<file path="src/rtl/uart_pkg.sv">
// Shared UART definitions: FSM states, bit-period helper and frame width.
// Used by both the receiver and the SOC transmitter.
package uart_pkg;

  localparam int unsigned UART_DATA_BITS = 8;

  typedef enum logic [2:0] {
    IDLE,
    START,
    DATA,
    PARITY,
    STOP
  } uart_state_e;

  function automatic int unsigned clks_per_bit(input int unsigned freq, input int unsigned baud);
    return freq / baud;
  endfunction

endpackage

</file>
<file path="src/rtl/uart_rx_sync.sv">
// Two-flop synchroniser for asynchronous inputs; both stages reset to 1 so an
// idle-high line does not produce a spurious falling edge after reset.
module uart_rx_sync (
  input  logic clk,
  input  logic reset,
  input  logic d,
  output logic q
);

  logic meta;

  always_ff @(posedge clk) begin
    if (reset) begin
      meta <= 1'b1;
      q    <= 1'b1;
    end else begin
      meta <= d;
      q    <= meta;
    end
  end

endmodule

</file>
<file path="src/rtl/uart_rx.sv">
// 8N1 UART receiver with valid/ready holding register and error pulses.
// Define UART_RX_PARITY_EN for 8E1 framing with a live PARITY_ERR output.
module uart_rx #(
  parameter int unsigned CLK_FREQ_HZ = 12_000_000,
  parameter int unsigned BAUD_RATE   = 115_200
) (
  input  logic       CLK,
  input  logic       RESET,
  input  logic       RXD,
  output logic [7:0] DATA,
  output logic       VALID,
  input  logic       READY,
  output logic       FRAME_ERR,
  output logic       PARITY_ERR,
  output logic       OVERRUN
);

  import uart_pkg::*;

  localparam int unsigned CLKS_PER_BIT = clks_per_bit(CLK_FREQ_HZ, BAUD_RATE);
  localparam int unsigned CW           = $clog2(CLKS_PER_BIT);
  localparam logic [CW-1:0] HALF_LOAD  = CW'(CLKS_PER_BIT / 2 - 1);
  localparam logic [CW-1:0] FULL_LOAD  = CW'(CLKS_PER_BIT - 1);

  if (CLKS_PER_BIT < 4) begin : g_baud_check
    $error("uart_rx: CLKS_PER_BIT must be at least 4");
  end

  logic                      rxd_s;
  uart_state_e               state;
  logic [CW-1:0]             cnt;
  logic [2:0]                bit_idx;
  logic [UART_DATA_BITS-1:0] shift;
  logic                      tick;

  assign tick = (cnt == '0);

  uart_rx_sync u_sync (
    .clk   (CLK),
    .reset (RESET),
    .d     (RXD),
    .q     (rxd_s)
  );

`ifdef UART_RX_PARITY_EN
  logic par_bad;
`else
  assign PARITY_ERR = 1'b0;
`endif

  always_ff @(posedge CLK) begin
    if (RESET) begin
      state     <= IDLE;
      cnt       <= '0;
      bit_idx   <= '0;
      shift     <= '0;
      DATA      <= '0;
      VALID     <= 1'b0;
      FRAME_ERR <= 1'b0;
      OVERRUN   <= 1'b0;
`ifdef UART_RX_PARITY_EN
      PARITY_ERR <= 1'b0;
      par_bad    <= 1'b0;
`endif
    end else begin
      FRAME_ERR <= 1'b0;
      OVERRUN   <= 1'b0;
`ifdef UART_RX_PARITY_EN
      PARITY_ERR <= 1'b0;
`endif
      if (VALID && READY)
        VALID <= 1'b0;

      case (state)
        IDLE: begin
          if (!rxd_s) begin
            cnt   <= HALF_LOAD;
            state <= START;
          end
        end
        START: begin
          if (!tick) begin
            cnt <= cnt - 1'b1;
          end else if (!rxd_s) begin
            state   <= uart_pkg::DATA;
            bit_idx <= '0;
            cnt     <= FULL_LOAD;
          end else begin
            state <= IDLE;
          end
        end
        uart_pkg::DATA: begin
          if (!tick) begin
            cnt <= cnt - 1'b1;
          end else begin
            shift[bit_idx] <= rxd_s;
            cnt            <= FULL_LOAD;
            if (bit_idx == 3'd7) begin
`ifdef UART_RX_PARITY_EN
              state <= PARITY;
`else
              state <= STOP;
`endif
            end else begin
              bit_idx <= bit_idx + 1'b1;
            end
          end
        end
`ifdef UART_RX_PARITY_EN
        PARITY: begin
          if (!tick) begin
            cnt <= cnt - 1'b1;
          end else begin
            par_bad <= (rxd_s != ^shift);
            cnt     <= FULL_LOAD;
            state   <= STOP;
          end
        end
`endif
        STOP: begin
          if (!tick) begin
            cnt <= cnt - 1'b1;
          end else begin
            // Leaving at mid-stop lets an immediately following start bit be caught.
            state <= IDLE;
            if (!rxd_s) begin
              FRAME_ERR <= 1'b1;
`ifdef UART_RX_PARITY_EN
            end else if (par_bad) begin
              PARITY_ERR <= 1'b1;
`endif
            end else if (!VALID || READY) begin
              DATA  <= shift;
              VALID <= 1'b1;
            end else begin
              OVERRUN <= 1'b1;
            end
          end
        end
        default: state <= IDLE;
      endcase
    end
  end

endmodule

</file>
<file path="config.mk">
export PLATFORM = ihp-sg13g2
export DESIGN_NAME = uart_rx
export DESIGN_NICKNAME = d
export VERILOG_FILES = /design/src/rtl/uart_pkg.sv /design/src/rtl/uart_rx_sync.sv /design/src/rtl/uart_rx.sv
export SDC_FILE = /design/constraint.sdc
export NUM_CORES = 1
export LEC_CHECK = 0
export BUFFER_PORTS_ARGS = -buffer_cell sg13g2_buf_2
export CAP_MARGIN = 0
export CORE_ASPECT_RATIO = 1.1
export CORE_UTILIZATION = 40
export CTS_BUF_LIST = sg13g2_buf_8
export DETAILED_ROUTE_END_ITERATION = 8
export PLACE_DENSITY_LB_ADDON = 0.3
export RECOVER_POWER = 100
export SYNTH_ARGS = -nofsm -noshare
export SYNTH_HDL_FRONTEND = slang
export SYNTH_SLANG_ARGS = --single-unit
</file>
<file path="constraint.sdc">
create_clock -name CLK -period 1.2 [get_ports CLK]
set_input_delay 0.36 -clock CLK [delete_from_list [all_inputs] [get_ports CLK]]
set_output_delay 0.36 -clock CLK [all_outputs]
set_load 0.02 [all_outputs]
</file>
# After elaboration in Yosys (flattened, before gate mapping)
# Cells that the tools add are included.
# W data, S select, Z words.
# classes
add_sub_neg,2
order_cmp,2
n_eq_ne,13
muxes,28
n_bitwise,3
n_reduce_logical,15
# ops
operator,n
$mux W7,5
$pmux W7 S4,1
$mux W3,9
$ne A2 B2 Y1 const B,8
$pmux W3 S4,1
$reduce_and A5 Y1,2
$bwmux W8,1
$mux W1,8
$reduce_and A4 Y1,2
$logic_not A7 Y1,1
$sub A7 B1 Y7 const B,1
$eq A3 B3 Y1 const B,2
$pmux W3 S2,1
$lt A3 B4 Y1 const B,1
$reduce_bool A4 Y1,1
$reduce_or A4 Y1,1
$add A3 B1 Y3 const B,1
$demux W1 S3,1
$eq A3 B1 Y1 const B,1
$eq A3 B2 Y1 const B,1
$ge A3 B1 Y1 const B,1
$logic_not A3 Y1,1
$ne A3 B3 Y1 const B,1
$not A1 Y1,3
7 further kinds,8
# totals
ff_bits,34
input_bits,4
output_inout_bits,12
elab_cells,73

# Logic depth before layout (Yosys ltp)
# Gate-level depths: netlist of the first run.
# logic_depth
depth_word,6
depth_mapped,7
mapped_depth_nobuf,5

# Cells and area by module
# From an unflattened synthesis of the first run, not the netlist that was laid out.
# unflattened
cells_unflattened,194
hier_area_um2,3262.2
# modules_own_cells
module,n_inst,cells_per_inst,area_each_um2,seq_area_each_um2
uart_rx,1,189,3138.8,1567.6
uart_rx_sync,1,5,123.4,98.0

# Least setup slack after synthesis of the first run
# Ideal clock, no wire load.
# synth_path
kind,register to register
from,register cnt[0]
to,register shift[5]
setup_ns,0.122
t_arrival_ns,1.137
required_time_ns,1.078
slack_ns,-0.060
path_stages_with_launch,7
path_buffers,1
synth_period_minus_slack_ns,1.260
cell_sequence,dfrbpq_1 -> or4_1 -> or4_1 -> buf_4 -> nor4_1 -> mux2_1 -> nor2b_1
# synth_between
elab_chain_cells,2
# synth_lines
element,line,text
from (decl),uart_rx.sv:31,logic [CW-1:0] cnt;
from (signal assigned),uart_rx.sv:83,cnt <= cnt - 1'b1;
from (signal assigned),uart_rx.sv:94,cnt <= cnt - 1'b1;
from (signal assigned),uart_rx.sv:122,cnt <= cnt - 1'b1;
$logic_not A7 Y1,uart_rx.sv:36,assign tick = (cnt == '0);
$reduce_and A2 Y1 (no line),-,
"to (signal, indexed assignment)",uart_rx.sv:96,shift[bit_idx] <= rxd_s;
to (decl),uart_rx.sv:33,logic [UART_DATA_BITS-1:0] shift;
# No other way between the ends.
# A chain may end at the register's enable or synchronous reset.

# Final worst setup path of the first run
# layout_path
from,register cnt[0]
to,register bit_idx[1]
# layout_between
elab_chain_cells,3
elab_cells_between_ends,4
classes_between,eq/ne (2); reduce/logical (2)
# layout_lines
element,line,text
$logic_not A7 Y1 *,uart_rx.sv:36,
$ne A2 B2 Y1 (no line),-,
$reduce_and A5 Y1 (no line) *,-,
to (signal assigned),uart_rx.sv:105,bit_idx <= bit_idx + 1'b1;
to (decl),uart_rx.sv:32,logic [2:0] bit_idx;
# Mark *: on every way between the ends. The rest lies on a longest branch, timed or not.

==> results.py, run 1 <==
metrics = {
    "detailed_routing": {
        "drt_iter0_markers": 57,
        "wl_um": 5600,
        "drt-wirelength-per-cell_um": 19.7,
        "firstDrtPassIters": 4,
        "metal2Wirelength_um": 3410,
        "wl_metal3_um": 2070,
        "postRouteAntennaNets": 0,
        "route.vias.total": 1518,
        "wl_metal4_um": 116,
        "drt-vias-per-instance": 5.33,
        "drc": 0,
    },
    "placement": {
        "pre_cts_ws_ps": -57.6,
        "dpl_cell_area_um2": 3760,
        "gp_congestion": 0.436,
        "dp_cells": 266,
        "hpwl_um": 4110,
        "port_buffers": 14,
    },
    "power_and_ir_drop": {
        "power_density_nw_per_um2": 629,
        "p_leak_nw": 238,
        "ir_drop_mv": 5.92,
    },
    "floorplanning": {
        "rows": 24,
        "die_w_um": 121,
        "io_pins": 16,
        "die_h_um": 130,
        "die-area_um2": 15700,
        "core_um2": 7790,
        "start_util_pct": 41.9,
        "tapCellCount": 0,
    },
    "global_route": {
        "overflow": 0,
        "grt_max_degree": 9,
        "grt_first_pass_wirelength_um": 8840,
        "grt.total_usage_pct": 5.04,
        "antenna_found_initial": 0,
        "first_global_vias": 1524,
    },
    "logic_synthesis": {
        "syn_area_um2": 3270,
        "synth_most_common_cell": "dfrbpq_1",
        "ys.flop_type": "dfrbpq_1",
        "synth_area_leaders": "dfrbpq_1 51%, a21oi_1 6.4%, mux2_1 5.5%",
        "yosysTopAreaCell": "dfrbpq_1",
        "yosys_warnings": 1,
        "syn_inst": 201,
        "synth_common_cells": "34 x dfrbpq_1, 23 x a21oi_1, 23 x nand2_1",
        "syn_avg_cell_area_um2": 16.3,
        "ys_seq_area_share_pct": 50.9,
        "synth_top_area_share_pct": 50.9,
        "netlist-cell-type-count": 30,
        "synth_seq_cells": 34,
    },
    "worst_setup_path": {
        "crit_required_ps": 1250,
        "crit_fanout": 7,
        "critPathLaunchType": "flip-flop",
        "critical_path_class": "flip-flop to flip-flop",
        "crit_path_end_kind": "flip-flop",
        "crit_arrival_ps": 1290,
    },
    "clock_tree": {
        "htree_levels": 3,
        "hold_buffers": 0,
        "cts_buffer_depth": 2,
        "cts-buffers-inserted": 9,
        "cts_tree": "done",
        "clkLatencyLatePin_ps": 170,
        "path_clk_slew_ps": 30,
        "cts_root_buffer": "buf_8",
        "numClockSinks": 34,
    },
    "layout": {
        "n_antenna_cell": 0,
        "finalNonFillerCells": 285,
        "design_area_um2": 4270,
        "layout-drive-gt1-share_pct": 20.7,
        "syn2layout_area_growth_pct": 30.5,
        "fill_cells": 443,
        "layout.nets": 285,
    },
    "timing": {
        "worstMarginPinSlew_ps": 253,
        "slew_headroom_pct": 89.9,
        "maxSlewViolCount": 0,
        "rsz0062_at_grt": "yes",
        "fin_ws_ps": -43.5,
        "drv_fanout": 0,
        "finalHoldViolCount": 0,
        "clock_skew_ps": 3.74,
        "fmax_mhz": 804,
        "min_period_over_period_pct": 104,
        "hold_ws_ps": 283,
        "setup_viol": 14,
        "min_period_ps": 1240,
    },
    "run_status": {
        "status": "complete, but fails checks",
        "violations": "setup timing",
    },
    "worst_hold_path": {
        "worst_hold_path_type": "flip-flop to flip-flop",
    },
    "run": {
        "drv_cap": 0,
    },
}
## metal layers
metal	track usage (%)	vias up	part of all wire [%]
Metal4	0	0	2.1
Metal5	0	-	0
Metal3	6.86	24	37
Metal2	13.9	638	61
Metal1	-	856	-
## logic make-up after synthesis
kind of cell | Yosys count | share of synthesized area, %
other cells | 2 | 0.444
flops | 34 | 50.9
buf+inv | 24 | 5.16
compound gates | 38 | 11.1
xor+xnor | 1 | 0.444
mux | 10 | 5.55
simple gates | 92 | 26.4
## repair_timing
action                     in CTS  in global routing
setup buffers                   2                  4
pin swaps                       3                 37
resized for setup               9                 33
gates cloned                    0                  0
setup endpoints to repair      23                 31
## per-stage QoR
stage / total power (W) / TNS (ps) / util, %
after global routing: 0.00278 / -1750 / 54.7
after floorplan: 0.00169 / -65.6 / -
final: 0.00268 / -195 / 54.7
after detailed placement: 0.00174 / -448 / 48.3
after global placement: 0.00174 / -4.63 / 48.3
after CTS: 0.00266 / -71.2 / 52.2
## flip-flops by register name, indices dropped and copies added, names as in the netlist
| signal | flops |
|---|---|
| u_sync.q | 1 |
| VALID | 1 |
| cnt | 7 |
| state | 3 |
| FRAME_ERR | 1 |
| DATA | 8 |
| u_sync.meta | 1 |
| OVERRUN | 1 |
| bit_idx | 3 |
| shift | 8 |
## power breakdown
| part | internal, W | switching [W] |
|---|---|---|
| combinational | 0.0000963 | 0.000134 |
| clock | 0.000564 | 0.000326 |
| sequential | 0.00155 | 0.0000113 |
## cell usage in the layout (no fill, tap or decap)
master	netlist	final
or3_1	3	3
and4_1	2	1
nand2b_1	4	4
nor2b_1	10	9
nand3_1	4	4
nand4_1	6	6
a21o_2	0	1
inv_1	9	15
buf_1	12	38
and4_2	0	1
buf_4	1	2
a221oi_1	1	1
tielo	1	1
nor2b_2	0	1
nand2_2	0	10
dfrbpq_1	34	34
nor4_1	10	2
nor4_2	1	9
a21oi_2	0	11
nor3_1	10	7
or2_1	3	3
buf_8	0	10
nand2_1	23	13
xor2_1	1	1
a21oi_1	23	12
mux2_1	10	10
a21o_1	3	2
nor2_1	9	9
nor3_2	1	4
or4_1	2	2
and3_1	1	1
tiehi	1	34
and2_1	3	3
buf_2	2	10
a22oi_1	1	1
o21ai_1	10	10
## path summary, 6_finish.rpt
check | slack (ps) | cells after the start | from | to
worst max-delay path | -40 | 7 | cnt[0] | bit_idx[1]
worst min-delay path | 280 | 1 | u_sync.meta | u_sync.q
worst max register to register | -40 | 7 | cnt[0] | bit_idx[1]
worst min register to register | 280 | 1 | u_sync.meta | u_sync.q
## cell type report
cell class              count  area, um^2  area share (%)
flip-flops and latches     34        1670            39.0
multi-input cells         141        1630            38.3
repair buffers             51         419            9.83
tie cells                  35         254            5.95
clock buffers               9         212            4.98
inverters                   9        49.0            1.15
clock inverters             6        32.7           0.766
## critical path, cell delays in order, from the launching register on
cell      delay (ps)
dfrbpq_1         180
or4_1            250
nor4_2           120
buf_2            150
o21ai_1          130
buf_1            100
or3_1            140
a21oi_2           60
(Power assumes the default switching activity.)
==> run 2: changes to the inputs <==
--- a/config.mk
+++ b/config.mk
@@ -13,6 +13,7 @@
 export DETAILED_ROUTE_END_ITERATION = 8
 export PLACE_DENSITY_LB_ADDON = 0.3
 export RECOVER_POWER = 100
+export SKIP_CTS_REPAIR_TIMING = 1
 export SYNTH_ARGS = -nofsm -noshare
 export SYNTH_HDL_FRONTEND = slang
 export SYNTH_SLANG_ARGS = --single-unit
==> run 2 against run 1 <==
- the run still ends with setup timing unresolved
- routed wire length is 1.7% lower
- highest routed layer unchanged
- combinational power grew 2%
- clock skew about the same
- critical path depth is 1 lower
- non-clock buffer count stayed put
- setup slack lost 30 ps
- power up 0.19%
==> results.py, run 2 (same netlist as run 1, synthesis figures left out) <==
metrics = {
    "global_route": {
        "grt_first_pass_wirelength_um": 8660,
        "grt.total_usage_pct": 4.95,
        "overflow": 0,
        "first_global_vias": 1501,
        "antenna_found_initial": 0,
        "grt_max_degree": 9,
    },
    "detailed_routing": {
        "firstDrtPassIters": 4,
        "drc": 0,
        "route.vias.total": 1534,
        "wl_um": 5510,
        "drt-wirelength-per-cell_um": 19.3,
        "drt_iter0_markers": 61,
        "drt-vias-per-instance": 5.38,
        "postRouteAntennaNets": 0,
    },
    "timing": {
        "min_period_ps": 1270,
        "clock_skew_ps": 3.78,
        "worstMarginPinSlew_ps": 227,
        "fin_ws_ps": -73.2,
        "hold_ws_ps": 283,
        "drv_fanout": 0,
        "slew_headroom_pct": 90.9,
        "rsz0062_at_grt": "yes",
        "finalHoldViolCount": 0,
        "setup_viol": 20,
        "maxSlewViolCount": 0,
        "fmax_mhz": 785,
        "min_period_over_period_pct": 106,
    },
    "layout": {
        "finalNonFillerCells": 285,
        "fill_cells": 444,
        "final_cell_mix": "40 x buf_1, 34 x dfrbpq_1, 34 x tiehi, 15 x inv_1",
        "syn2layout_area_growth_pct": 29.4,
        "n_antenna_cell": 0,
        "reg_top3": "DATA (8), shift (8), cnt (7)",
        "layout.nets": 285,
        "layout_commonest_cell": "buf_1",
        "layout-drive-gt1-share_pct": 17.5,
        "design_area_um2": 4230,
    },
    "worst_setup_path": {
        "crit_fanout": 4,
        "critical_path_class": "flip-flop to flip-flop",
        "critPathLaunchType": "flip-flop",
        "crit_arrival_ps": 1330,
        "crit_path_end_kind": "flip-flop",
        "crit_required_ps": 1250,
    },
    "clock_tree": {
        "numClockSinks": 34,
        "cts-buffers-inserted": 9,
        "clkLatencyLatePin_ps": 170,
        "cts_root_buffer": "buf_8",
        "path_clk_slew_ps": 30,
        "cts_buffer_depth": 2,
        "htree_levels": 3,
        "cts_tree": "done",
    },
    "worst_hold_path": {
        "worst_hold_path_type": "flip-flop to flip-flop",
    },
    "power_and_ir_drop": {
        "ir_drop_mv": 5.01,
        "p_leak_nw": 241,
        "power_density_nw_per_um2": 636,
    },
    "floorplanning": {
        "tapCellCount": 0,
        "rows": 24,
        "die_w_um": 121,
        "core_um2": 7790,
        "die-area_um2": 15700,
        "die_h_um": 130,
        "io_pins": 16,
        "start_util_pct": 41.9,
    },
    "placement": {
        "dp_cells": 266,
        "hpwl_um": 4110,
        "dpl_cell_area_um2": 3760,
        "gp_congestion": 0.436,
        "port_buffers": 14,
    },
    "run_status": {
        "violations": "setup timing",
        "status": "complete, but fails checks",
    },
    "run": {
        "drv_cap": 0,
    },
}
-- run 2: cell count changes in the layout (fill, tap and decap cells not counted), moves of 2 or more --
| cell | previous run | this run |
|---|---|---|
| buf_2 | 10 | 6 |
| a21oi_1 | 12 | 14 |
| a21oi_2 | 11 | 9 |
| buf_1 | 38 | 40 |
| nor3_1 | 7 | 9 |
| nor3_2 | 4 | 2 |
| nor4_1 | 2 | 4 |
| nor4_2 | 9 | 7 |
-- run 2: per-stage QoR --
| step | util, % | setup TNS (ps) | setup WS, ps | power, W |
|---|---|---|---|---|
| final | 54.3 | -461 | -73.2 | 0.00269 |
| after global routing | 54.3 | -2030 | -135 | 0.00278 |
| after CTS | 51.4 | -608 | -66.3 | 0.00264 |
| after detailed placement | 48.3 | -448 | -57.6 | 0.00174 |
| after global placement | 48.3 | -4.63 | -4.63 | 0.00174 |
| after floorplan | - | -65.6 | -32.8 | 0.00169 |
-- run 2: final cells by class --
type,instances,area (um^2),share of cell area (%)
Clock buffer,9,212,5.02
Clock inverter,6,32.7,0.772
Inverter,9,49.0,1.16
Multi-Input combinational cell,141,1580,37.4
Sequential cell,34,1670,39.4
Tie cell,35,254,6.00
Timing Repair Buffer,51,435,10.3
-- run 2: path summary, 6_finish.rpt --
path               startpoint  endpoint  slack, ps  depth (start not counted)
setup / recovery       cnt[3]  shift[3]        -70                          6
setup reg to reg       cnt[3]  shift[3]        -70                          6
hold / removal    u_sync.meta  u_sync.q        280                          1
hold reg to reg   u_sync.meta  u_sync.q        280                          1
-- run 2: report_power, final --
part | total (W) | internal (W) | switching, W
combinational | 0.000235 | 0.000107 | 0.000128
clock | 0.000891 | 0.000564 | 0.000326
sequential | 0.00156 | 0.00155 | 0.0000113
-- run 2: routing by layer --
metal | GRT usage [%] | wire [um] | up-vias
Metal1 | - | - | 857
Metal2 | 13.6 | 3360 | 655
Metal3 | 6.79 | 2060 | 22
Metal4 | 0 | 85 | 0
Metal5 | 0 | 0 | -
-- run 2: worst max-delay path, cell delays in order (launching register included) --
cell	delay [ps]
dfrbpq_1	180
or4_1	250
or4_1	210
buf_4	100
nor4_2	160
mux2_1	190
nor2b_1	70
